## src/rtl/shift_pkg.sv

```systemverilog
// -----------------------------------------------------------------------------
// shift_pkg
// Shared definitions for the barrel shift unit:
//   - DATA_W / SHAMT_BITS : operand width and shift-amount width (log2(DATA_W)+1)
//   - shift_mode_e        : SHIFT_MODE encodings; 3'b101..3'b111 are reserved
//   - is_reserved()       : flags a reserved SHIFT_MODE value
//   - stage_t             : payload carried between pipeline stages
// No ports (package).
// -----------------------------------------------------------------------------
package shift_pkg;

  localparam int DATA_W     = 16;
  localparam int SHAMT_BITS = $clog2(DATA_W) + 1;

  typedef enum logic [2:0] {
    MODE_LSR = 3'b000,
    MODE_LSL = 3'b001,
    MODE_ASR = 3'b010,
    MODE_ROR = 3'b011,
    MODE_ROL = 3'b100
  } shift_mode_e;

  // mode is kept as raw bits so reserved encodings can travel with the beat.
  // shamt is the full amount; each stage consumes only its own level bits.
  typedef struct packed {
    logic                  valid;
    logic                  err;
    logic                  carry;
    logic                  sign;
    logic [2:0]            mode;
    logic [SHAMT_BITS-1:0] shamt;
    logic [DATA_W-1:0]     data;
  } stage_t;

  function automatic logic is_reserved(input logic [2:0] mode);
    return (mode > 3'(MODE_ROL));
  endfunction

endpackage

```

## src/rtl/shift_pipe_stage.sv

```systemverilog
// -----------------------------------------------------------------------------
// shift_pipe_stage
// A contiguous group of logarithmic mux levels [LVL_LO, LVL_HI) followed by a
// holding register. Level k shifts by 2**k when shamt bit k is set.
// Ports:
//   CLK  in   clock
//   RST  in   synchronous active-high reset, clears the register to zero
//   en   in   register load enable (global advance)
//   d    in   payload entering this stage's mux levels
//   q    out  registered payload
// -----------------------------------------------------------------------------
module shift_pipe_stage
  import shift_pkg::*;
#(
  parameter int LVL_LO = 0,
  parameter int LVL_HI = 1
) (
  input  logic   CLK,
  input  logic   RST,
  input  logic   en,
  input  stage_t d,
  output stage_t q
);

  localparam int NLVL = LVL_HI - LVL_LO;

  for (genvar k = 0; k < NLVL; k++) begin : g_lvl
    localparam int LVL = LVL_LO + k;
    localparam int SH  = 1 << LVL;
    // The top level (shift by DATA_W) produces the full-fill results for
    // logical/arithmetic modes; rotates ignore it (amount mod DATA_W).
    localparam bit TOP = (LVL == SHAMT_BITS - 1);
    localparam logic [DATA_W-1:0] FILL = ~({DATA_W{1'b1}} >> SH);

    stage_t cur;
    stage_t nxt;

    if (k == 0) begin : g_src
      assign cur = d;
    end else begin : g_chain
      assign cur = g_lvl[k-1].nxt;
    end

    // Carry is the last bit pushed out by the highest active level; a level
    // that does not shift leaves the carry from earlier levels untouched.
    always_comb begin
      nxt = cur;
      if (cur.shamt[LVL] && !cur.err) begin
        case (cur.mode)
          MODE_LSR: begin
            nxt.data  = cur.data >> SH;
            nxt.carry = cur.data[SH-1];
          end
          MODE_ASR: begin
            nxt.data  = (cur.data >> SH) | (FILL & {DATA_W{cur.sign}});
            nxt.carry = cur.data[SH-1];
          end
          MODE_LSL: begin
            nxt.data  = cur.data << SH;
            nxt.carry = cur.data[DATA_W-SH];
          end
          MODE_ROR: begin
            if (!TOP) begin
              nxt.data  = (cur.data >> SH) | (cur.data << (DATA_W - SH));
              nxt.carry = cur.data[SH-1];
            end
          end
          MODE_ROL: begin
            if (!TOP) begin
              nxt.data  = (cur.data << SH) | (cur.data >> (DATA_W - SH));
              nxt.carry = cur.data[DATA_W-SH];
            end
          end
          default: ;
        endcase
      end
    end
  end

  stage_t comb_out;
  assign comb_out = g_lvl[NLVL-1].nxt;

  always_ff @(posedge CLK) begin
    if (RST) begin
      q <= '0;
    end else if (en) begin
      q <= comb_out;
    end
  end

endmodule

```

## src/rtl/barrel_shift_unit.sv

```systemverilog
// -----------------------------------------------------------------------------
// barrel_shift_unit
// Pipelined multi-bit shifter (LSR, LSL, ASR, ROR, ROL) with valid/ready flow.
// Ports:
//   CLK, RST    clock, synchronous active-high reset
//   A, B        operands; SRC_SEL picks A (0) or B (1)
//   SHIFT_MODE  000 LSR, 001 LSL, 010 ASR, 011 ROR, 100 ROL, others reserved
//   SHAMT       shift amount, 0 .. 2*WIDTH-1
//   In_Valid    input beat valid;  In_Ready  unit accepts the beat
//   SHIFT_OUT   result;            SHIFT_Flag output valid
//   Out_Ready   downstream accepts the output
//   CARRY_OUT   last bit shifted/rotated out
//   ZERO_Flag   SHIFT_OUT == 0
//   MODE_ERR    the beat used a reserved mode (passed through unchanged)
//
// Handshake: an input beat transfers on a rising edge where In_Valid &&
// In_Ready; an output beat transfers on a rising edge where SHIFT_Flag &&
// Out_Ready. The whole pipeline moves together: advance = !SHIFT_Flag ||
// Out_Ready and In_Ready = advance, so a stalled output freezes every stage
// (bubbles included) and holds all outputs stable.
// -----------------------------------------------------------------------------
module barrel_shift_unit
  import shift_pkg::*;
#(
  parameter  int WIDTH       = DATA_W,
  parameter  int PIPE_STAGES = 2,
  localparam int SHAMT_W     = $clog2(WIDTH) + 1
) (
  input  logic               CLK,
  input  logic               RST,
  input  logic [WIDTH-1:0]   A,
  input  logic [WIDTH-1:0]   B,
  input  logic               SRC_SEL,
  input  logic [2:0]         SHIFT_MODE,
  input  logic [SHAMT_W-1:0] SHAMT,
  input  logic               In_Valid,
  output logic               In_Ready,
  output logic [WIDTH-1:0]   SHIFT_OUT,
  output logic               SHIFT_Flag,
  input  logic               Out_Ready,
  output logic               CARRY_OUT,
  output logic               ZERO_Flag,
  output logic               MODE_ERR
);

  // The stage payload is sized by the package, so the operand width is set
  // there; WIDTH exists to size the ports and must agree with it.
  if (WIDTH != DATA_W || PIPE_STAGES < 1 || PIPE_STAGES > SHAMT_W) begin : g_bad_params
    $error("barrel_shift_unit: WIDTH must equal shift_pkg::DATA_W and PIPE_STAGES must be 1..log2(WIDTH)+1");
  end

  logic   advance;
  stage_t stg_in;
  stage_t last;

  always_comb begin
    stg_in       = '0;
    stg_in.data  = SRC_SEL ? B : A;
    stg_in.sign  = stg_in.data[WIDTH-1];
    stg_in.shamt = SHAMT;
    stg_in.mode  = SHIFT_MODE;
    stg_in.err   = is_reserved(SHIFT_MODE);
    stg_in.carry = 1'b0;
    stg_in.valid = In_Valid;
  end

  // Mux levels are split as evenly as possible across the stages; the last
  // stage register drives the outputs directly.
  for (genvar s = 0; s < PIPE_STAGES; s++) begin : g_stage
    stage_t d_s;
    stage_t q_s;

    if (s == 0) begin : g_head
      assign d_s = stg_in;
    end else begin : g_tail
      assign d_s = g_stage[s-1].q_s;
    end

    shift_pipe_stage #(
      .LVL_LO((s * SHAMT_W) / PIPE_STAGES),
      .LVL_HI(((s + 1) * SHAMT_W) / PIPE_STAGES)
    ) u_stage (
      .CLK (CLK),
      .RST (RST),
      .en  (advance),
      .d   (d_s),
      .q   (q_s)
    );
  end

  assign last = g_stage[PIPE_STAGES-1].q_s;

  assign advance    = !last.valid || Out_Ready;
  assign In_Ready   = advance;
  assign SHIFT_OUT  = last.data;
  assign SHIFT_Flag = last.valid;
  assign CARRY_OUT  = last.carry;
  assign MODE_ERR   = last.err;
  assign ZERO_Flag  = (last.data == '0);

  // Routing fields are spent by the time the beat reaches the output.
  logic unused_tail;
  assign unused_tail = ^{last.shamt, last.mode, last.sign};

endmodule

```

## config.mk

```make
export PLATFORM = ihp-sg13g2
export DESIGN_NAME = barrel_shift_unit
export DESIGN_NICKNAME = d
export VERILOG_FILES = /design/src/rtl/shift_pkg.sv /design/src/rtl/shift_pipe_stage.sv /design/src/rtl/barrel_shift_unit.sv
export SDC_FILE = /design/constraint.sdc
export NUM_CORES = 1
export LEC_CHECK = 0
export BUFFER_PORTS_ARGS = -buffer_cell sg13g2_buf_2
export CORE_UTILIZATION = 55
export CTS_BUF_LIST = sg13g2_buf_4 sg13g2_buf_8
export DETAILED_ROUTE_END_ITERATION = 10
export PLACE_DENSITY_LB_ADDON = 0.1
export RECOVER_POWER = 50
export REMOVE_ABC_BUFFERS = 1
export SYNTH_ARGS = -nofsm -noshare
export SYNTH_HDL_FRONTEND = slang
export SYNTH_SLANG_ARGS = --single-unit
```

## constraint.sdc

```tcl
create_clock -name CLK -period 2 [get_ports CLK]
set_input_delay 0.2 -clock CLK [delete_from_list [all_inputs] [get_ports CLK]]
set_output_delay 0.2 -clock CLK [all_outputs]
set_load 0.005 [all_outputs]
```

; Word level (Yosys, flattened, before mapping)
; Index checks and enable logic that the tools add are counted.
[op_classes]
n_lt_le_gt_ge = 1
n_eq_ne = 8
n_mux = 21
n_bitwise = 11
reduce_logical = 19
[op_table]
columns = op, n
row1 = 16-bit one-hot mux with 5 select lines, 3
row2 = 16-bit two-way mux, 6
row3 = 16-bit one-hot mux with 4 select lines, 1
row4 = 12-bit by 16-bit bitwise OR with 16-bit output, 2
row5 = 14-bit by 16-bit bitwise OR with 16-bit output, 2
row6 = 15-bit by 16-bit bitwise OR with 16-bit output, 2
row7 = 8-bit by 16-bit bitwise OR with 16-bit output, 2
row8 = 16-bit one-hot mux with 2 select lines, 1
row9 = 16-bit zero test, 1
row10 = 16-bit by 1-bit bitwise OR with 16-bit output, 1
row11 = 16-bit by 2-bit bitwise OR with 16-bit output, 1
row12 = 16-bit by 4-bit bitwise OR with 16-bit output, 1
row13 = 3-bit by 2-bit == test with 1-bit output (second input constant), 4
row14 = 1-bit one-hot mux with 2 select lines, 5
row15 = 2-bit OR reduction, 5
row16 = 3-bit by 1-bit == test with 1-bit output (second input constant), 2
row17 = 3-bit == test (second input constant), 2
row18 = 3-bit zero test, 2
row19 = 3-bit OR reduction, 2
row20 = 1-bit logical AND, 5
row21 = 1-bit two-way mux, 5
row22 = 3-bit > comparator (second input constant), 1
row23 = 1-bit zero test, 3
row24 = 1-bit logical OR, 1
[totals]
reg_bits = 47

; Logic depth before layout (Yosys ltp)
; Gate-level depths: netlist of run 1.
[depth]
depth_word = 8
ltp_mapped = 10
ltp_nobuf = 7

; Cells and area by module
; From an unflattened synthesis of run 1, not the netlist that was laid out.
[unflattened]
hier_cells = 770
hier_area_um2 = 10244.6
[by_module_without_submodules]
columns = mod, instances, cells_each, area_per_inst_um2
row1 = shift_pipe_stage (g_stage[0].u_stage), 1, 419, 5440.9
row2 = shift_pipe_stage (g_stage[1].u_stage), 1, 324, 4290.2
row3 = barrel_shift_unit, 1, 27, 513.5

; Worst setup path before layout of run 1
; OpenSTA, ideal clock, no wires.
[synth_timing]
path_kind = input-to-reg
startpoint = input SRC_SEL
endpoint = register g_stage[0].u_stage.q[14] (netlist bit)
setup_ps = 125
arrival_time_ps = 1134
path_slack_ps = 742
path_stages = 8
path_buffers = 2
cell_sequence = buf_4 -> buf_4 -> mux2_1 -> a22oi_1 -> a21oi_2 -> mux2_1 -> a221oi_1 -> o21ai_1
[synth_via]
elab_chain_len = 7
[synth_lines]
columns = item, line
row1 = from (decl), barrel_shift_unit.sv:33  ; input logic SRC_SEL,
row2 = 16-bit two-way mux *, barrel_shift_unit.sv:58  ; stg_in.data = SRC_SEL ? B : A;
row3 = "16-bit by 1-bit bitwise OR with 16-bit output, or another cell as far along", shift_pipe_stage.sv:70  ; nxt.data = (cur.data << SH) | (cur.data >> (DATA_W - SH));
row4 = 16-bit one-hot mux with 5 select lines, shift_pipe_stage.sv:49  ; case (cur.mode)
row5 = 16-bit two-way mux, shift_pipe_stage.sv:48  ; if (cur.shamt[LVL] && !cur.err) begin
row6 = 16-bit by 2-bit bitwise OR with 16-bit output / 14-bit by 16-bit bitwise OR with 16-bit output (equally long branches), "shift_pipe_stage.sv:70, shift_pipe_stage.sv:64"
row7 = 16-bit one-hot mux with 5 select lines, shift_pipe_stage.sv:49
row8 = 16-bit two-way mux *, shift_pipe_stage.sv:48
row9 = to (signal assigned), shift_pipe_stage.sv:87  ; q <= comb_out;
row10 = to (decl), shift_pipe_stage.sv:22  ; output stage_t q
; Every way passes the cells marked *; elsewhere a longest branch is shown, timed or not.
; A chain may end at the register's enable or synchronous reset.

; Worst setup path after layout of run 1
[layout_timing]
startpoint = register g_stage[0].u_stage.q[23] (netlist bit)
endpoint = register g_stage[1].u_stage.q[9] (netlist bit)
[layout_via]
elab_chain_len = 8
[layout_lines]
columns = item, line
row1 = "3-bit == test, or another cell as far along", shift_pipe_stage.sv:49
row2 = 16-bit one-hot mux with 5 select lines, shift_pipe_stage.sv:49
row3 = 16-bit two-way mux, shift_pipe_stage.sv:48
row4 = 8-bit by 16-bit bitwise OR with 16-bit output, "shift_pipe_stage.sv:64, shift_pipe_stage.sv:70"
row5 = 16-bit one-hot mux with 4 select lines, shift_pipe_stage.sv:49
row6 = 16-bit two-way mux, shift_pipe_stage.sv:48
row7 = 16-bit one-hot mux with 2 select lines, shift_pipe_stage.sv:49
row8 = 16-bit two-way mux *, shift_pipe_stage.sv:48
row9 = to (signal assigned), shift_pipe_stage.sv:87
row10 = to (decl), shift_pipe_stage.sv:22
; Marked as above.

==> impl_results.md, run 1 <==
- Core Box Area: 12500 µm²
- CP Launch Point: g_stage[0].u_stage.q[23]
- Antenna fix cells: 0
- Tap Cells: 0
- Top-count cell post-synth: o21ai_1
- CTS root buf: buf_4
- Max cap viols: 0
- Grt total ovfl: 0
- P_leak: 0.309 µW
- Maximum VDD drop: 3270 µV
- Initial DRC Count: 386
- CTS tree: done
- CP Class: reg2reg
- Ys flop type: dfrbpq_1
- Least-Margin Pin Slew: 0.348 ns
- Fin Setup TNS: 0 ns
- Regs by FF count: g_stage.u_stage.q: 45 flops
- CP startpoint kind: flop
- Min-delay worst type: in2reg
- Internal power: 1700 µW
- Period Utilization, post-route: 0.815
- Largest net degree at the start of global routing: 9
- CP Capture Type: flop
- CTS buffer count: 9
- DRT Pass-1 Iters: 4
- Worst skew pair latency: 0.24 ns
- Final clock skew: 0.00838 ns
- Port Buf Inserts: 65
- Clk pwr share: 0.166
- Number of flip-flops in the largest register: 45
- #FFs+latches synth: 45
- Crit path max fanout: 8
- Die Wd: 149 µm
- Post-Syn Area: 7170 µm²
- Die ar.: 22300 µm²
- Crit path arrival time: 1.74 ns
- Critical Path End: g_stage[1].u_stage.q[9]
- Ys Warns: 1
- Area leader, netlist: dfrbpq_1
- Non-filler cells, final: 649
- Slew HR: 0.861
- Net Switching: 579 µW
- Hold Vio Cnt, Final: 0
- Clock Sink Count: 45
- H-Tree Depth: 3
- # nets final: 693
- DR vias: 4353
- Hold_buf cts: 0
- Seq/Total Area, Yosys: 0.308
- Clock buffer depth: 2
- Layout area overhead: 10.6%
- Hold slack: 0.118 ns
- Vias per cell: 6.71
- Share of post-route cells with drive strength above 1: 0.114
- Comb power frac: 0.228
- Post-CTS Setup Inserts: 0
- R2R depth: 9
- Vias in the first global route: 4172
- Post_cts resized: 0
- WL final: 16300 µm
- Gpl congestion: 0.557
- Crit Reg-Reg Endpoint: g_stage[1].u_stage.q[9]
- Max-fanout violation count: 0
- Final Max Slew Viols: 0
- Seq pwr share: 0.605
- Global Route Usage Sum: 0.100
- Routed len/inst: 25.1 µm
- Top post-synthesis cells by area: dfrbpq_1 31%, a22oi_1 9.5%, o21ai_1 9.1%
- Design Power: 2280 µW
- Syn Area/Cell: 13.4 µm²
- Top-area cell type share of the netlist area: 0.308
- First-pass GRT wire length: 25800 µm
- Cells after DPL: 637
- Endpoints failing setup: 0
- F_max: 614 MHz
- Initial Util: 0.575
- Synth Instances: 534
- Initial antenna violation count: 0
- Tmin final: 1.63 ns
- Worst reg2reg path startpoint: g_stage[0].u_stage.q[23]
- RSZ-0062 raised after global routing: no
- Switching portion of total power: 0.254
- Reg2reg setup slack: 0.37 ns
- Die Ht: 149 µm
- IO Pins: 66
- ANT nets after route: 0
- Data required time of the worst path: 2.12 ns
- Placed wire-length estimate: 13300 µm
- Post-synth top cells: 72 x o21ai_1, 63 x a22oi_1, 51 x a21oi_1
- Biggest register: g_stage.u_stage.q
- Placement row count: 29
- Pwr Density: 287 nW/µm²
- Synth unique cells: 34
- Status: finished clean
- Clock-pin slew on the worst setup and hold paths: 0.05 ns
- Detailed-route DRC error count: 0
==> worst min-delay path by stage <==
stage | startpoint | endpoint | depth (start not counted)
finish | RST | g_stage[0].u_stage.q[26] | 2
global placement | g_stage[0].u_stage.q[27] | g_stage[1].u_stage.q[27] | 2
CTS | RST | g_stage[0].u_stage.q[26] | 2
floorplan | RST | g_stage[0].u_stage.q[0] | 1
detailed placement | g_stage[1].u_stage.q[26] | g_stage[1].u_stage.q[26] | 2
global route | RST | g_stage[0].u_stage.q[23] | 2
==> metrics by stage <==
step,utilization,cell area [µm²],worst slack [ns]
after floorplan,-,6830,0.0469
after detailed placement,0.627,7820,0.372
after CTS,0.639,7970,0.423
after global placement,0.627,7820,0.435
after global routing,0.636,7930,0.244
final,0.636,7930,0.370
==> power groups by stage <==
stage | clock network (µW) | logic [µW] | registers [µW]
floorplan | 0 | 328 | 1380
global placement | 0 | 508 | 1390
detailed placement | 0 | 518 | 1400
CTS | 390 | 520 | 1380
global route | 423 | 574 | 1390
finish | 379 | 520 | 1380
==> worst max-delay path, stage by stage, from the launching register on <==
cell and delay (ns):
dfrbpq_1 0.27, buf_1 0.19, nor2b_1 0.25, buf_1 0.17, a22oi_1 0.08, o21ai_1 0.10
a22oi_1 0.12, o21ai_1 0.14, nand2b_1 0.10, a21oi_1 0.08
==> area by class of cell <==
class,instances,area (µm²)
fillers,723,4540
multi-input cells,419,4250
flip-flops and latches,45,2200
repair buffers,120,953
tie cells,45,327
clock buffers,9,131
inverters,8,45.4
clock inverters,3,16.3
==> metal layers <==
| metal | vias to the layer above | track usage | wire (µm) |
|---|---|---|---|
| Metal5 | - | 0 | 5 |
| Metal4 | 2 | 0.00476 | 1240 |
| Metal3 | 216 | 0.146 | 6800 |
| Metal2 | 1980 | 0.263 | 8260 |
| Metal1 | 2155 | - | - |
==> cell usage in the layout, fill, tap and decap left out, types with 10 or more instances in the layout <==
master,n
buf_1,75
o21ai_1,72
a22oi_1,63
a21oi_1,51
dfrbpq_1,45
tiehi,45
buf_2,45
nand2_1,43
nor2_1,40
mux2_1,25
a221oi_1,16
nor2b_1,14
and2_1,14
nand2b_1,13
nor3_1,12
inv_1,10
a21o_1,10
a21oi_2,10
==> logic make-up after synthesis <==
logic type                synth area share
AOI/OAI and AO/OA                    0.321
and+or+nand+nor                      0.202
buffers and inverters               0.0982
DFF                                  0.308
muxes                               0.0661
xor gates and xnor gates           0.00405
other                              0.00101
Power figures use the tool's default switching activity.
==> inputs of run 2 (changes only) <==
==> constraint.sdc (replaced) <==
create_clock -name CLK -period 1.7 [get_ports CLK]
set_input_delay 0.17 -clock CLK [delete_from_list [all_inputs] [get_ports CLK]]
set_output_delay 0.17 -clock CLK [all_outputs]
set_load 0.005 [all_outputs]
==> impl_results.md, run 2 (same netlist as run 1, synthesis figures left out) <==
- Clock-pin slew on the worst setup and hold paths: 0.05 ns (about the same)
- CP peak stage delay: 0.24 ns (was 0.27 ns)
- Switching portion of total power: 0.253 (was 0.254)
- Tmin final: 1.52 ns (was 1.63 ns)
- ANT nets after route: 0 (unchanged)
- Fillers: 749 (was 723)
- Clock Sink Count: 45 (unchanged)
- CTS root buf: buf_4 (unchanged)
- Placed wire-length estimate: 13400 µm (was 13300 µm)
- Initial Util: 0.575 (unchanged)
- Core Box Area: 12500 µm² (unchanged)
- CP Capture Type: flop (unchanged)
- # nets final: 698 (was 693)
- Hold Vio Cnt, Final: 0 (unchanged)
- Biggest register: g_stage.u_stage.q (unchanged)
- Hold_buf cts: 0 (unchanged)
- Tap Cells: 0 (unchanged)
- Antenna fix cells: 0 (unchanged)
- Detailed-route DRC error count: 0 (unchanged)
- Internal power: 2000 µW (was 1700 µW)
- Die Ht: 149 µm (unchanged)
- Slew HR: 0.853 (was 0.861)
- Metal3 routed WL: 7180 µm (was 6800 µm)
- Routed len/inst: 25.4 µm (was 25.1 µm)
- Maximum VDD drop: 4380 µV (was 3270 µV)
- Post_cts resized: 0 (unchanged)
- First-pass GRT wire length: 26600 µm (was 25800 µm)
- DP Area: 7890 µm² (was 7820 µm²)
- Vias in the first global route: 4263 (was 4172)
- Min-delay src: SHAMT[3] (was RST)
- F_max: 658 MHz (was 614 MHz)
- Endpoints failing setup: 0 (unchanged)
- CTS tree: done (unchanged)
- Grt total ovfl: 0 (unchanged)
- Clk pwr share: 0.163 (was 0.166)
- Placement row count: 29 (unchanged)
- Layout area overhead: 11.4% (was 10.6%)
- P_leak: 0.301 µW (was 0.309 µW)
- Top delay family on crit path: compound AO/OA/AOI/OAI gates (unchanged)
- Post-CTS Setup Inserts: 0 (unchanged)
- Crit path cell chain: buf_1 -> o21ai_1 -> nand2_1 -> buf_1 -> and2_1 -> a21o_1 -> o21ai_1 -> nand2b_1 -> a21oi_1 (was buf_1 -> nor2b_1 -> buf_1 -> a22oi_1 -> o21ai_1 -> a22oi_1 -> o21ai_1 -> nand2b_1 -> a21oi_1)
- Initial antenna violation count: 0 (unchanged)
- Die Wd: 149 µm (unchanged)
- CP startpoint kind: flop (unchanged)
- Share of post-route cells with drive strength above 1: 0.122 (was 0.114)
- DRT Pass-1 Iters: 5 (was 4)
- Max-fanout violation count: 0 (unchanged)
- Worst reg2reg path startpoint: g_stage[0].u_stage.q[22] (was g_stage[0].u_stage.q[23])
- CTS buffer count: 9 (unchanged)
- Fin area: 7990 µm² (was 7930 µm²)
- Final clock skew: 0.00809 ns (was 0.00838 ns)
- Min-delay worst type: in2reg (unchanged)
- IO Pins: 66 (unchanged)
- Comb power frac: 0.231 (was 0.228)
- DR vias: 4414 (was 4353)
- WL Metal2: 8030 µm (was 8260 µm)
- Final core utilization: 0.640 (was 0.636)
- Slowest cell on the critical path: o21ai_1 (was dfrbpq_1)
- Largest net degree at the start of global routing: 9 (unchanged)
- Worst skew pair latency: 0.23 ns (was 0.24 ns)
- Metal4 wire length: 1350 µm (was 1240 µm)
- WL final: 16600 µm (was 16300 µm)
- Period Utilization, post-route: 0.894 (was 0.815)
- Crit path arrival time: 1.63 ns (was 1.74 ns)
- Crit path max fanout: 8 (unchanged)
- WP buf/inv: 2 (unchanged)
- Status: finished clean (unchanged)
- Least-Margin Pin Slew: 0.367 ns (was 0.348 ns)
- Initial DRC Count: 406 (was 386)
- Most frequent cells in the layout: 72 x o21ai_1, 72 x buf_1, 63 x a22oi_1 (was 75 x buf_1, 72 x o21ai_1, 63 x a22oi_1)
- Vias per cell: 6.75 (was 6.71)
- Net Switching: 679 µW (was 579 µW)
- Pwr Density: 336 nW/µm² (was 287 nW/µm²)
- CP Launch Point: g_stage[0].u_stage.q[22] (was g_stage[0].u_stage.q[23])
- Seq pwr share: 0.605 (about the same)
- Final Max Slew Viols: 0 (unchanged)
- Data required time of the worst path: 1.81 ns (was 2.12 ns)
- Die ar.: 22300 µm² (unchanged)
- CP Class: reg2reg (unchanged)
- RSZ-0062 raised after global routing: no (unchanged)
- Gpl congestion: 0.564 (was 0.557)
- Port Buf Inserts: 65 (unchanged)
- Global Route Usage Sum: 0.103 (was 0.100)
- Number of flip-flops in the largest register: 45 (unchanged)
- Regs by FF count: g_stage.u_stage.q: 45 flops (unchanged)
- Clock buffer depth: 2 (unchanged)
- H-Tree Depth: 3 (unchanged)
- Max cap viols: 0 (unchanged)
==> run 2: cell count changes in the layout (fill, tap and decap cells not counted), sizes merged <==
cell | before | now
buf | 129 | 134
==> run 2: power by group through the flow <==
stage / combinational (µW) / clock, µW / sequential, µW
6_report: 621 / 438 / 1620
5_1_grt: 685 / 496 / 1630
4_1_cts: 621 / 457 / 1620
3_5_place_dp: 618 / 0 / 1640
3_3_place_gp: 606 / 0 / 1640
2_1_floorplan: 386 / 0 / 1630
==> run 2: final cells by class <==
class,instances,area (µm²),share of cell area
multi-input combinational,419,4240,0.531
tie,45,327,0.0409
clock buffer,9,131,0.0164
timing repair buffer,125,1020,0.127
sequential,45,2200,0.276
inverter,8,45.4,0.00568
clock inverter,3,16.3,0.00204
==> run 2: stage by stage <==
step | setup TNS [ns] | hold slack (ns) | instances | power, µW | setup slack [ns]
6_report | 0 | 0.107 | 654 | 2680 | 0.181
5_1_grt | 0 | 0.0722 | 654 | 2810 | 0.0347
4_1_cts | 0 | 0.0919 | 654 | 2700 | 0.170
3_5_place_dp | 0 | 0.279 | 642 | 2260 | 0.201
3_3_place_gp | 0 | 0.276 | 642 | 2250 | 0.209
2_1_floorplan | -2.48 | 0.223 | 517 | 2010 | -0.253
==> run 2: per-layer routing <==
layer | part of all wire | global-route usage | vias to the layer above
Metal2 | 0.48 | 0.264 | 2023
Metal1 | - | - | 2166
Metal3 | 0.43 | 0.154 | 219
Metal4 | 0.081 | 0.00538 | 6
Metal5 | 0.0029 | 0.000326 | -
==> run 2: final timing paths <==
path,endpoint,slack (ns),depth (start not counted)
setup / recovery,g_stage[1].u_stage.q[9],0.18,9
hold / removal,g_stage[0].u_stage.q[19],0.11,3
setup reg to reg,g_stage[1].u_stage.q[9],0.18,9
hold reg to reg,g_stage[1].u_stage.q[27],0.30,2
==> run 2: worst reg2reg max path: cells and delay by family, from the launching register on <==
family / cells / stage delay (ns)
compound gates: 4 / 0.51
simple gates: 3 / 0.39
buf+inv: 2 / 0.31
flops: 1 / 0.18
==> inputs of run 3 (changes only) <==
--- a/config.mk
+++ b/config.mk
@@ -9,9 +9,12 @@
 export CORE_UTILIZATION = 55
 export CTS_BUF_LIST = sg13g2_buf_4 sg13g2_buf_8
 export DETAILED_ROUTE_END_ITERATION = 10
+export GPL_ROUTABILITY_DRIVEN = 0
 export PLACE_DENSITY_LB_ADDON = 0.1
 export RECOVER_POWER = 50
 export REMOVE_ABC_BUFFERS = 1
+export SLEW_MARGIN = 20
 export SYNTH_ARGS = -nofsm -noshare
 export SYNTH_HDL_FRONTEND = slang
+export SYNTH_HIERARCHICAL = 1
 export SYNTH_SLANG_ARGS = --single-unit
==> impl_results.md, run 3 <==
- Port Buf Inserts: 65 (unchanged)
- Ys Warns: 5 (was 1)
- Crit path max fanout: 8 (unchanged)
- P_leak: 0.429 µW (was 0.301 µW)
- Non-filler cells, final: 877 (was 654)
- Share of post-route cells with drive strength above 1: 0.105 (was 0.122)
- Cells after DPL: 865 (was 642)
- Vias per cell: 6.98 (was 6.75)
- Tmin final: 1.55 ns (was 1.52 ns)
- First-pass GRT wire length: 39700 µm (was 26600 µm)
- Final Max Slew Viols: 0 (unchanged)
- CTS tree: done (unchanged)
- Fin Setup TNS: 0 ns (unchanged)
- Largest net degree at the start of global routing: 9 (unchanged)
- Maximum VDD drop: 5470 µV (was 4380 µV)
- Biggest register: g_stage.u_stage/q (was g_stage.u_stage.q)
- Syn Area/Cell: 13.0 µm² (was 13.4 µm²)
- Worst skew pair latency: 0.24 ns (was 0.23 ns)
- Detailed-route DRC error count: 0 (unchanged)
- Grt total ovfl: 0 (unchanged)
- Core Box Area: 16800 µm² (was 12500 µm²)
- F_max: 644 MHz (was 658 MHz)
- Die Ht: 166 µm (was 149 µm)
- WL final: 24700 µm (was 16600 µm)
- CTS root buf: buf_4 (unchanged)
- Vias in the first global route: 6016 (was 4263)
- Initial Util: 0.562 (was 0.575)
- Antenna fix cells: 0 (unchanged)
- Fillers: 1018 (was 749)
- Least-Margin Pin Slew: 0.390 ns (was 0.367 ns)
- Data required time of the worst path: 1.82 ns (was 1.81 ns)
- Die ar.: 27500 µm² (was 22300 µm²)
- RSZ-0062 raised after global routing: no (unchanged)
- Max cap viols: 0 (unchanged)
- CP startpoint kind: flop (unchanged)
- Post_cts resized: 0 (unchanged)
- # nets final: 921 (was 698)
- Placed wire-length estimate: 20000 µm (was 13400 µm)
- Most frequent cells in the layout: 122 x buf_1, 95 x o21ai_1, 73 x nand2_1 (was 72 x o21ai_1, 72 x buf_1, 63 x a22oi_1)
- Hold slack: 0.110 ns (was 0.107 ns)
- Number of flip-flops in the largest register: 45 (unchanged)
- Highest Signal Layer: Metal5 (unchanged)
- Die Wd: 166 µm (was 149 µm)
- Global Route Usage Sum: 0.122 (was 0.103)
- Post-CTS Setup Inserts: 0 (unchanged)
- Clock buffer depth: 2 (unchanged)
- H-Tree Depth: 3 (unchanged)
- Clock Sink Count: 45 (unchanged)
- CP Class: reg2reg (unchanged)
- Period Utilization, post-route: 0.913 (was 0.894)
- Layout area overhead: 9.18% (was 11.4%)
- Post-Syn Area: 9430 µm² (was 7170 µm²)
- Clock-pin slew on the worst setup and hold paths: 0.04 ns (was 0.05 ns)
- Final core utilization: 0.614 (was 0.640)
- Endpoints failing setup: 0 (unchanged)
- Max-fanout violation count: 0 (unchanged)
- WL Metal2: 11100 µm (was 8030 µm)
- IO Pins: 66 (unchanged)
- CP Capture Type: flop (unchanged)
- Placement row count: 34 (was 29)
- DRT Pass-1 Iters: 5 (unchanged)
- CTS buffer count: 9 (unchanged)
- Initial DRC Count: 604 (was 406)
- Routed len/inst: 28.2 µm (was 25.4 µm)
- Status: finished clean (unchanged)
- Crit path arrival time: 1.67 ns (was 1.63 ns)
- Slew HR: 0.845 (was 0.853)
- Metal3 routed WL: 12000 µm (was 7180 µm)
- Synth Instances: 726 (was 534)
- Hold_buf cts: 0 (unchanged)
- Final clock skew: 0.0103 ns (was 0.00809 ns)
- Initial antenna violation count: 0 (unchanged)
- DR vias: 6119 (was 4414)
- Tap Cells: 0 (unchanged)
- Pwr Density: 285 nW/µm² (was 336 nW/µm²)
- Min-delay worst type: in2reg (unchanged)
- Metal4 wire length: 1630 µm (was 1350 µm)
- Regs by FF count: g_stage.u_stage/q: 45 flops (was g_stage.u_stage.q: 45 flops)
- ANT nets after route: 0 (unchanged)
- Design Power: 2930 µW (was 2680 µW)
- Hold Vio Cnt, Final: 0 (unchanged)
- Commonest non-fill, non-tap cell in the layout: buf_1
## run 3: report_power, final
part	internal, µW	total [µW]	switching [µW]
registers	1540	1620	82.9
logic	348	850	502
clock network	200	459	259
total	2090	2930	843
## run 3: critical path, stage by stage, from the launching register on
cell      delay (ns)
dfrbpq_1        0.25
buf_1           0.19
buf_1           0.18
nor2b_1         0.12
a221oi_1        0.24
a22oi_1         0.16
nand3b_1        0.07
and4_1          0.17
a21oi_2         0.06
## run 3: per-stage QoR
stage	setup WS (ns)	cell area [µm²]
2_1_floorplan	-0.113	8750
3_3_place_gp	0.122	10200
3_5_place_dp	0.148	10200
4_1_cts	0.169	10300
5_1_grt	0.0349	10300
6_report	0.148	10300
## run 3: layout make-up
class	count	area, µm²	share of cell area
clock buffers	9	131	0.0127
clock inverters	3	16.3	0.00159
inverters	16	88.9	0.00863
multi-input cells	581	6120	0.594
flip-flops and latches	45	2200	0.214
tie cells	46	334	0.0324
repair buffers	177	1400	0.136
## run 3: final timing paths
path,end,slack [ns],depth (start not counted),startpoint
max reg2reg,g_stage[1].u_stage/q[25],0.15,8,g_stage[0].u_stage/q[23]
max,g_stage[1].u_stage/q[25],0.15,8,g_stage[0].u_stage/q[23]
min reg2reg,g_stage[1].u_stage/q[27],0.31,2,g_stage[0].u_stage/q[27]
min,g_stage[0].u_stage/q[18],0.11,3,SHAMT[2]
## run 3: metal layers
metal	vias up	GRT usage
Metal5	-	0
Metal4	4	0.00411
Metal3	338	0.208
Metal2	2823	0.282
Metal1	2954	-
